$ cat config.mk
export PLATFORM = ihp-sg13g2
export DESIGN_NAME = controller
export DESIGN_NICKNAME = d
export VERILOG_FILES = /design/src/rtl/controller.sv
export SDC_FILE = /design/constraint.sdc
export NUM_CORES = 1
export LEC_CHECK = 0
export BUFFER_PORTS_ARGS = -buffer_cell sg13g2_buf_2
export CORE_UTILIZATION = 41
export CTS_CLUSTER_DIAMETER = 50
export DETAILED_ROUTE_END_ITERATION = 7
export PLACE_DENSITY_LB_ADDON = 0.15
export SLEW_MARGIN = 10
export SYNTH_ARGS = -nofsm -noshare
export SYNTH_HDL_FRONTEND = slang
export SYNTH_SLANG_ARGS = --single-unit
$ cat constraint.sdc
create_clock -name CLK -period 2 [get_ports CLK]
set_input_delay 0.1 -clock CLK [delete_from_list [all_inputs] [get_ports CLK]]
set_output_delay 0.1 -clock CLK [all_outputs]
set_load 0.01 [all_outputs]
$ cat src/rtl/controller.sv
// Stack calculator top: debounced buttons push/pop/add/sub an 8-bit stack, shown on a 4-digit 7-seg display.
// Latency: press pulse 2+DEBOUNCE_CYCLES cycles after a clean raw edge; stack updates at the end of that cycle; segments one clock later.
// Backpressure: none; presses that do not fit the stack state (full, empty, fewer than two operands) are dropped.
module controller #(
  parameter int DEBOUNCE_CYCLES = 1000000,
  parameter int REFRESH_CYCLES  = 100000,
  parameter int DEPTH           = 8
) (
  input  logic       CLK,
  input  logic       RESET,
  input  logic       ButtonUp_unfiltered,
  input  logic       ButtonDown_unfiltered,
  input  logic       ButtonLeft_unfiltered,
  input  logic       ButtonRight_unfiltered,
  input  logic [7:0] SWITCH,
  output logic [6:0] sevenSeg,
  output logic       anode0_controller,
  output logic       anode1_controller,
  output logic       anode2_controller,
  output logic       anode3_controller
);
  localparam int AW  = (DEPTH > 1) ? $clog2(DEPTH) : 1;
  localparam int CW  = $clog2(DEPTH + 1);
  localparam int DBW = (DEBOUNCE_CYCLES > 1) ? $clog2(DEBOUNCE_CYCLES) : 1;
  localparam int RFW = (REFRESH_CYCLES > 1) ? $clog2(REFRESH_CYCLES) : 1;

  typedef enum logic [2:0] {OP_NONE, OP_PUSH, OP_POP, OP_ADD, OP_SUB} op_e;

  // bit0 = Up (push), bit1 = Down (pop), bit2 = Left (add), bit3 = Right (sub)
  logic [3:0]           w_raw;
  logic [3:0]           r_sync1, r_sync2;
  logic [3:0]           r_db, r_db_d;
  logic [3:0][DBW-1:0]  r_db_cnt;
  logic [3:0]           w_press;
  op_e                  w_op;

  logic [7:0]           r_mem [DEPTH];
  logic [CW-1:0]        r_count;
  logic [AW-1:0]        w_push_idx, w_top_idx, w_sec_idx;
  logic [7:0]           w_top_val;

  logic [RFW-1:0]       r_refresh;
  logic [1:0]           r_digit;
  logic [6:0]           w_seg_next;
  logic [3:0]           r_anode;
  logic [6:0]           r_seg;

  assign w_raw = {ButtonRight_unfiltered, ButtonLeft_unfiltered,
                  ButtonDown_unfiltered, ButtonUp_unfiltered};

  function automatic logic [6:0] hex_font(input logic [3:0] n);
    case (n)
      4'h0: hex_font = 7'h40;  4'h1: hex_font = 7'h79;
      4'h2: hex_font = 7'h24;  4'h3: hex_font = 7'h30;
      4'h4: hex_font = 7'h19;  4'h5: hex_font = 7'h12;
      4'h6: hex_font = 7'h02;  4'h7: hex_font = 7'h78;
      4'h8: hex_font = 7'h00;  4'h9: hex_font = 7'h10;
      4'hA: hex_font = 7'h08;  4'hB: hex_font = 7'h03;
      4'hC: hex_font = 7'h46;  4'hD: hex_font = 7'h21;
      4'hE: hex_font = 7'h06;  default: hex_font = 7'h0E;
    endcase
  endfunction

  // Two-flop synchronizer on the raw button pins.
  always_ff @(posedge CLK) begin
    if (RESET) begin
      r_sync1 <= '0;
      r_sync2 <= '0;
    end else begin
      r_sync1 <= w_raw;
      r_sync2 <= r_sync1;
    end
  end

  // Accept a new level only after it has disagreed with the current one for DEBOUNCE_CYCLES straight cycles; any agreement restarts the count.
  always_ff @(posedge CLK) begin
    if (RESET) begin
      r_db     <= '0;
      r_db_cnt <= '0;
    end else begin
      for (int i = 0; i < 4; i++) begin
        if (r_sync2[i] == r_db[i]) begin
          r_db_cnt[i] <= '0;
        end else if (r_db_cnt[i] == DBW'(DEBOUNCE_CYCLES - 1)) begin
          r_db[i]     <= r_sync2[i];
          r_db_cnt[i] <= '0;
        end else begin
          r_db_cnt[i] <= r_db_cnt[i] + 1'b1;
        end
      end
    end
  end

  // Delayed debounced level so a held button yields a single rising-edge pulse.
  always_ff @(posedge CLK) begin
    if (RESET) r_db_d <= '0;
    else       r_db_d <= r_db;
  end

  assign w_press    = r_db & ~r_db_d;
  assign w_push_idx = r_count[AW-1:0];
  assign w_top_idx  = AW'(r_count - CW'(1));
  assign w_sec_idx  = AW'(r_count - CW'(2));

  // Pick the highest-priority press, then drop it if the stack cannot honour it.
  always_comb begin
    w_op = OP_NONE;
    if (w_press[0]) begin
      if (r_count < CW'(DEPTH)) w_op = OP_PUSH;
    end else if (w_press[1]) begin
      if (r_count != '0) w_op = OP_POP;
    end else if (w_press[2]) begin
      if (r_count >= CW'(2)) w_op = OP_ADD;
    end else if (w_press[3]) begin
      if (r_count >= CW'(2)) w_op = OP_SUB;
    end
  end

  // Stack storage; contents above the count are don't-care so no reset is needed.
  always_ff @(posedge CLK) begin
    case (w_op)
      OP_PUSH: r_mem[w_push_idx] <= SWITCH;
      OP_ADD:  r_mem[w_sec_idx]  <= r_mem[w_sec_idx] + r_mem[w_top_idx];
      OP_SUB:  r_mem[w_sec_idx]  <= r_mem[w_sec_idx] - r_mem[w_top_idx];
      default: ;
    endcase
  end

  // Stack depth: push grows it, pop and the binary ops shrink it by one.
  always_ff @(posedge CLK) begin
    if (RESET) begin
      r_count <= '0;
    end else begin
      case (w_op)
        OP_PUSH:               r_count <= r_count + CW'(1);
        OP_POP, OP_ADD, OP_SUB: r_count <= r_count - CW'(1);
        default: ;
      endcase
    end
  end

  // Scan timer: step to the next digit every REFRESH_CYCLES cycles.
  always_ff @(posedge CLK) begin
    if (RESET) begin
      r_refresh <= '0;
      r_digit   <= '0;
    end else if (r_refresh == RFW'(REFRESH_CYCLES - 1)) begin
      r_refresh <= '0;
      r_digit   <= r_digit + 2'd1;
    end else begin
      r_refresh <= r_refresh + 1'b1;
    end
  end

  // Segment pattern for the digit currently being scanned.
  always_comb begin
    w_top_val  = (r_count == '0) ? 8'h00 : r_mem[w_top_idx];
    w_seg_next = 7'h7F;
    case (r_digit)
      2'd0:    w_seg_next = hex_font(w_top_val[3:0]);
      2'd1:    w_seg_next = hex_font(w_top_val[7:4]);
      2'd2:    w_seg_next = 7'h7F;
      default: w_seg_next = hex_font(4'(r_count));
    endcase
  end

  // Register anode and segments together so they always switch on the same edge.
  always_ff @(posedge CLK) begin
    if (RESET) begin
      r_anode <= 4'b1110;
      r_seg   <= 7'b1000000;
    end else begin
      r_anode <= ~(4'b0001 << r_digit);
      r_seg   <= w_seg_next;
    end
  end

  assign sevenSeg          = r_seg;
  assign anode0_controller = r_anode[0];
  assign anode1_controller = r_anode[1];
  assign anode2_controller = r_anode[2];
  assign anode3_controller = r_anode[3];
endmodule

==> impl_results.md, run 1 <==
* Max-slew headroom at 85.0%
* Final Cell Area at 0.0267 mm^2
* Max VDD drop at 6160 uV
* Maximum fanout along the worst path at 6
* Slew @ Worst Pin at 377 ps
* Die Ht at 262 um
* Largest family of logic cells by synthesized area: simple AND/OR/NAND/NOR gates
* Status: complete, but fails checks
* First-pass GRT wire length at 60.3 mm
* Ys Warns at 1
* Final Core Density at 53.0%
* CTS Sinks at 201
* Fin. max-slew vios at 0
* #FFs+latches synth at 201
* Num rows at 59
* Area Growth Syn to Fin at 27.1%
* Num CTS Buffers at 46
* Antenna Nets Post-Route at 0
* # diodes at 0
* # nets final at 1,706
* Iteration-0 DRC Markers at 484
* Max_cap viols at 0
* Crit path DAT at 2430 ps
* Multi-input logic area at 0.00988 mm^2
* WL/cell at 21.6 um
* Simple-Gate Fraction of Synth Area at 20.6%
* Final Hold Viols at 0
* Crit share post-route at 113%
* Minimum clock period at 2260 ps
* Syn avg cell area at 16.9 um^2
* Post-synthesis cell count at 1,243
* H-tree levels at 3
* RSZ-0062 raised after global routing: true
* Failing checks: negative setup slack
* Complex-gate fraction of the synthesized area at 8.74%
* Required time worst endpoint at 2170 ps
* Via count at 9,354
* I/O pin total at 25
* Vias per Instance at 5.45
* Total wire length at 37.0 mm
* N_taps at 0
* Max-fanout violation count at 0
* Placed Area at 0.0237 mm^2
* Max clock buf depth at 3
* Core Box Area at 0.0504 mm^2
* Die X at 262 um
* PwrDens at 437 mW/mm^2
* Initial core utilization at 41.7%
* Reg area at 0.00985 mm^2
* Routability Congestion at 0.457
* Antenna violations before repair at 0
* Multiplexer area fraction after synthesis at 8.65%
* Final worst slack at -259 ps
* Critical path class: reg2reg
* Clk Latency, worst-skew pair at 310 ps
* Leakage power total at 1640 nW
* Vias in the first global route at 9,527
* Count of input and output buffers at 24
* Post-layout power at 11.7 mW
* Largest net degree at the start of global routing at 9
* Die Area at 0.0684 mm^2
* Hold_ws at 150 ps
* Total track usage at 7.24%
* Clock skew at 14.4 ps
* Drt first pass iters at 5
* Total grt overflow at 0
* Synth cell types at 42
* Sequential area share after synthesis at 46.8%
* Xor/xnor share of the synthesized area at 8.63%
* Synth Cell Area at 0.0210 mm^2
* Clock transition at the registers of the reported paths at 20 ps
* Worst R2R Setup Slack at -260 ps
* Fraction of layout cells with a size suffix above 1 at 11.4%
* Top_reg_cell synth: dfrbpq_1
* Setup violations, final at 40
* Root Driver: buf_8
* DRC at 0
* Startpoint Class: flop
* Max Clk Rate at 443 MHz
* CTS tree: done
* CP endpoint kind: flop
* HPWL Detailed at 28.1 mm
* Fill cell total of the finished layout at 2,840
* Class of the worst hold path: in2reg
[through the flow]
step	instances	setup slack [ps]	TNS [ps]
floorplan	1443	-98.1	-428
global placement	1609	-234	-4530
CTS	1709	-206	-6360
global route	1716	-398	-12590
detailed placement	1609	-280	-6710
finish	1716	-259	-6160
[worst max-delay path, stage by stage (launching register included)]
cell      delay [ps]
dfrbpq_2         200
buf_8             90
buf_16            70
o21ai_1          150
nand4_1          210
a221oi_1         170
buf_2            130
o21ai_1           70
and4_2           100
a221oi_1         120
buf_2            130
buf_2             90
a21o_1            70
and3_2           220
buf_8            110
or4_1             70
nand4_1          100
[cell families after synthesis]
group                     Yosys count
muxes                              77
and+or+nand+nor                   502
other                               1
buffers and inverters             150
AOI/OAI and AO/OA                 187
xor gates and xnor gates          125
DFF                               201
[placed cells by master (no fill, tap or decap), types with 50 or more instances in the layout]
master | Yosys | routed
a21oi_1 | 58 | 52
buf_2 | 17 | 50
inv_1 | 51 | 59
o21ai_1 | 85 | 85
nor2_1 | 181 | 174
buf_1 | 65 | 200
tiehi | 1 | 201
nand2_1 | 86 | 84
xnor2_1 | 89 | 89
mux2_1 | 54 | 52
dfrbpq_1 | 201 | 198
[worst paths after layout]
kind | cells after the start | endpoint | startpoint
setup / recovery | 16 | r_mem[1][7]$_DFFE_PP_ | r_count[0]$_SDFFE_PP0P_
hold / removal | 6 | r_mem[6][3]$_DFFE_PP_ | SWITCH[3]
setup reg to reg | 16 | r_mem[1][7]$_DFFE_PP_ | r_count[0]$_SDFFE_PP0P_
hold reg to reg | 1 | r_sync2[1]$_SDFF_PP0_ | r_sync1[1]$_SDFF_PP0_
[layer usage]
metal / share of wire [%] / global-route usage, % / routed length, um
Metal2: 56 / 18.5 / 20600
Metal3: 42 / 11.2 / 15500
Metal4: 2.4 / 0.0946 / 871
Metal5: 0 / 0 / 0
[where the power goes]
group	switching [mW]	internal (mW)
sequential	0.0615	5.51
clock	1.50	3.65
combinational	0.462	0.495
[repair_timing]
action | CTS | global route
gates cloned | 0 | 0
pin swaps | 20 | 11
setup buffers | 25 | 12
endpoints found under the hold margin | 7 | 0
hold buffers | 5 | 0
endpoints found under the setup margin | 47 | 81
resized for setup | 24 | 26
[sequential cells by signal, indices dropped and copies added (netlist names), named ones only]
register and count:
r_refresh 17, r_sync2 4, r_anode 4, r_count 4, r_sync1 4, r_digit 2
r_db 4, sevenSeg 7, r_db_d 4, r_mem 64, r_db_cnt 80
[cells in the mapped netlist (2+ instances only)]
cell type	count	share of area, %
buf_16	5	1.1
nand4_1	7	0.36
mux2_1	54	4.7
inv_1	51	1.3
nor2b_1	33	1.4
mux2_2	2	0.19
nor2_2	4	0.21
nor2_1	181	6.2
nand2b_1	34	1.5
o21ai_1	85	3.7
nor4_1	13	0.67
nand3_1	45	1.9
or4_1	8	0.55
nor3_1	14	0.60
inv_4	2	0.10
or2_1	10	0.43
dfrbpq_1	201	47
mux4_1	21	3.8
buf_1	65	2.2
xor2_1	36	2.5
and3_1	9	0.54
and2_1	29	1.3
buf_2	17	0.73
buf_8	9	1.0
nor3_2	3	0.23
nor2b_2	2	0.12
xnor2_1	89	6.1
nand2_1	86	3.0
a221oi_1	14	0.97
and4_1	11	0.76
or3_1	3	0.18
a21o_1	5	0.30
nand3b_1	6	0.36
a21oi_1	58	2.5
a22oi_1	24	1.2
[area by class of cell]
cell class,instances,share of cell area [%]
repair buffers,297,10.7
flip-flops and latches,201,36.9
tie cells,201,5.46
inverters,54,1.15
clock buffers,58,8.54
clock inverters,14,0.373
multi-input cells,891,37.0
(Power assumes the default switching activity.)
==> run 2, diff against run 1 <==
--- a/config.mk
+++ b/config.mk
@@ -10,6 +10,7 @@
 export CTS_CLUSTER_DIAMETER = 50
 export DETAILED_ROUTE_END_ITERATION = 7
 export PLACE_DENSITY_LB_ADDON = 0.15
+export RECOVER_POWER = 25
 export SLEW_MARGIN = 10
 export SYNTH_ARGS = -nofsm -noshare
 export SYNTH_HDL_FRONTEND = slang
==> run 2 against run 1 <==
Effect of this change: the run still ends with negative setup slack unresolved; core utilization hardly changed; first-iteration DRC count rose by 4.3%; global-route usage is the same; sequential power about the same; sequential cell count unchanged; hold slack about the same; via count hardly changed; final area barely moved; combinational power hardly changed; total power is essentially flat; die area stayed put; critical path type unchanged; critical endpoint unchanged.
==> impl_results.md, run 2 (same netlist as run 1, synthesis figures left out) <==
* Placed cells at 1,609 (unchanged)
* Total wire length at 37.0 mm (+0.10%)
* # nets final at 1,706 (unchanged)
* Via count at 9,350 (-0.043%)
* Max clock buf depth at 3 (unchanged)
* # diodes at 0 (unchanged)
* Crit path DAT at 2430 ps (about the same)
* WL/cell at 21.6 um (+0.10%)
* Final Cell Area at 0.0267 mm^2 (about the same)
* Max reg flops at 80 (unchanged)
* Antenna Nets Post-Route at 0 (unchanged)
* Max-fanout violation count at 0 (unchanged)
* Final Core Density at 53.0% (about the same)
* CTS tree: done
* Minimum clock period at 2260 ps (-0.426 ps)
* Routability Congestion at 0.457 (unchanged)
* CP top delay family: simple AND/OR/NAND/NOR gates
* Max VDD drop at 6160 uV (about the same)
* Drt first pass iters at 5 (unchanged)
* Final Hold Viols at 0 (unchanged)
* Die Area at 0.0684 mm^2 (unchanged)
* Internal at 9.66 mW (about the same)
* H-tree levels at 3 (unchanged)
* Max Clk Rate at 443 MHz (about the same)
* Die Ht at 262 um (unchanged)
* Total track usage at 7.24% (unchanged)
* Initial core utilization at 41.7% (unchanged)
* Iteration-0 DRC Markers at 505 (+4.3%)
* Critical path class: reg2reg
* Critical path buffers and inverters at 6 (unchanged)
* Largest net degree at the start of global routing at 9 (unchanged)
* Fraction of layout cells with a size suffix above 1 at 10.7% (-0.70 points)
* Class of the worst hold path: in2reg
* Reg area at 0.00985 mm^2 (unchanged)
* Sw frac at 17.3% (about the same)
* Slowest-stage cell, CP: and3_2
* Clock transition at the registers of the reported paths at 20 ps (about the same)
* Post-layout power at 11.7 mW (about the same)
* Most frequent cells in the layout: buf_1, tiehi, dfrbpq_1
* Vias in the first global route at 9,527 (unchanged)
* Fin. max-slew vios at 0 (unchanged)
* Most common cell after layout, fill and taps aside: buf_1
* Top reg by flops: r_db_cnt
* Fill cell total of the finished layout at 2,847 (+0.25%)
* Placed Area at 0.0237 mm^2 (unchanged)
* Non-filler instance count after layout at 1,716 (unchanged)
* Status: complete, but fails checks
* Clock skew at 14.6 ps (+0.236 ps)
* Top flop regs: r_db_cnt: 80 flops, r_mem: 64 flops, r_refresh: 17 flops
* CP max stage delay at 220 ps (about the same)
* Comb pwr share at 8.2% (about the same)
* Num rows at 59 (unchanged)
* Clk Latency, worst-skew pair at 310 ps (about the same)
* N_taps at 0 (unchanged)
* Multi-input logic area at 0.00988 mm^2 (unchanged)
* Flop pwr share at 47.7% (about the same)
* Max-slew headroom at 85.0% (about the same)
* First-pass GRT wire length at 60.3 mm (unchanged)
* Core Box Area at 0.0504 mm^2 (unchanged)
* Failing checks: negative setup slack
* Path depth of the worst reg2reg path at 16 (unchanged)
* CP endpoint kind: flop
* PwrDens at 437 mW/mm^2 (about the same)
* Root Driver: buf_8
* CTS Sinks at 201 (unchanged)
* Count of input and output buffers at 24 (unchanged)
* Crit share post-route at 113% (about the same)
* Sequence of cells on the critical path: buf_8 -> buf_16 -> o21ai_1 -> nand4_1 -> a221oi_1 -> buf_2 -> o21ai_1 -> and4_2 -> a221oi_1 -> buf_2 -> buf_2 -> a21o_1 -> and3_2 -> buf_8 -> or4_1 -> nand4_1
* Slew @ Worst Pin at 377 ps (+0.000238 ps)
* Area Growth Syn to Fin at 27.0% (about the same)
* Setup violations, final at 40 (unchanged)
* Vias per Instance at 5.45 (about the same)
* Clock power share at 44.1% (about the same)
* Crit path top cell by count: buf_2
* WP depth at 16 (unchanged)
* Die X at 262 um (unchanged)
* Hold path depth at 6 (unchanged)
* Sw Pwr at 2.02 mW (about the same)
* Max_cap viols at 0 (unchanged)
* Startpoint Class: flop
* Leakage power total at 1630 nW (about the same)
* I/O pin total at 25 (unchanged)
* Antenna violations before repair at 0 (unchanged)
* RSZ-0062 raised after global routing: true
* Required time worst endpoint at 2170 ps (about the same)
* Maximum fanout along the worst path at 6 (unchanged)
* DRC at 0 (unchanged)
* Total grt overflow at 0 (unchanged)
* HPWL Detailed at 28.1 mm (unchanged)
* Final worst slack at -259 ps (+0.426 ps)
* Num CTS Buffers at 46 (unchanged)
run 2: worst paths after layout:
path	start	slack [ps]	to
hold / removal	SWITCH[3]	150	r_mem[6][3]$_DFFE_PP_
setup / recovery	r_count[0]$_SDFFE_PP0P_	-260	r_mem[1][7]$_DFFE_PP_
hold reg to reg	r_sync1[1]$_SDFF_PP0_	250	r_sync2[1]$_SDFF_PP0_
setup reg to reg	r_count[0]$_SDFFE_PP0P_	-260	r_mem[1][7]$_DFFE_PP_
run 2: layer usage:
metal / GRT usage [%] / routed length (um)
Metal3: 11.2 / 15500
Metal5: 0 / 0
Metal2: 18.5 / 20700
Metal4: 0.0946 / 850
run 2: area by class of cell:
| cell class | instances | share of cell area [%] |
|---|---|---|
| clock inverters | 14 | 0.374 |
| flip-flops and latches | 201 | 36.9 |
| repair buffers | 297 | 10.6 |
| inverters | 54 | 1.15 |
| clock buffers | 58 | 8.54 |
| multi-input cells | 891 | 37.0 |
| tie cells | 201 | 5.46 |
run 2: worst min-delay path: stages:
cell,delay [ps]
buf_2,60
nand2_1,40
o21ai_1,50
buf_4,90
nand2_1,40
o21ai_1,40
run 2: power by group through the flow:
stage	Combinational, mW	Sequential [mW]	Clock (mW)
final	0.958	5.58	5.15
after global routing	1.05	5.58	5.40
after CTS	0.930	5.58	5.22
after detailed placement	0.816	5.62	0
after global placement	0.810	5.61	0
after floorplan	0.581	5.59	0
run 2: repair_timing:
item                                   CTS  global route
pin swaps                               20            11
setup buffers                           25            12
setup endpoints to repair               47            81
hold buffers                             5             0
endpoints found under the hold margin    7             0
gates resized for setup                 24            26
run 2: per-stage QoR:
step	setup slack (ps)	TNS (ps)	hold slack, ps
finish	-259	-6220	150
global placement	-234	-4530	249
floorplan	-98.1	-428	190
detailed placement	-280	-6710	250
global route	-398	-12590	135
CTS	-206	-6360	146
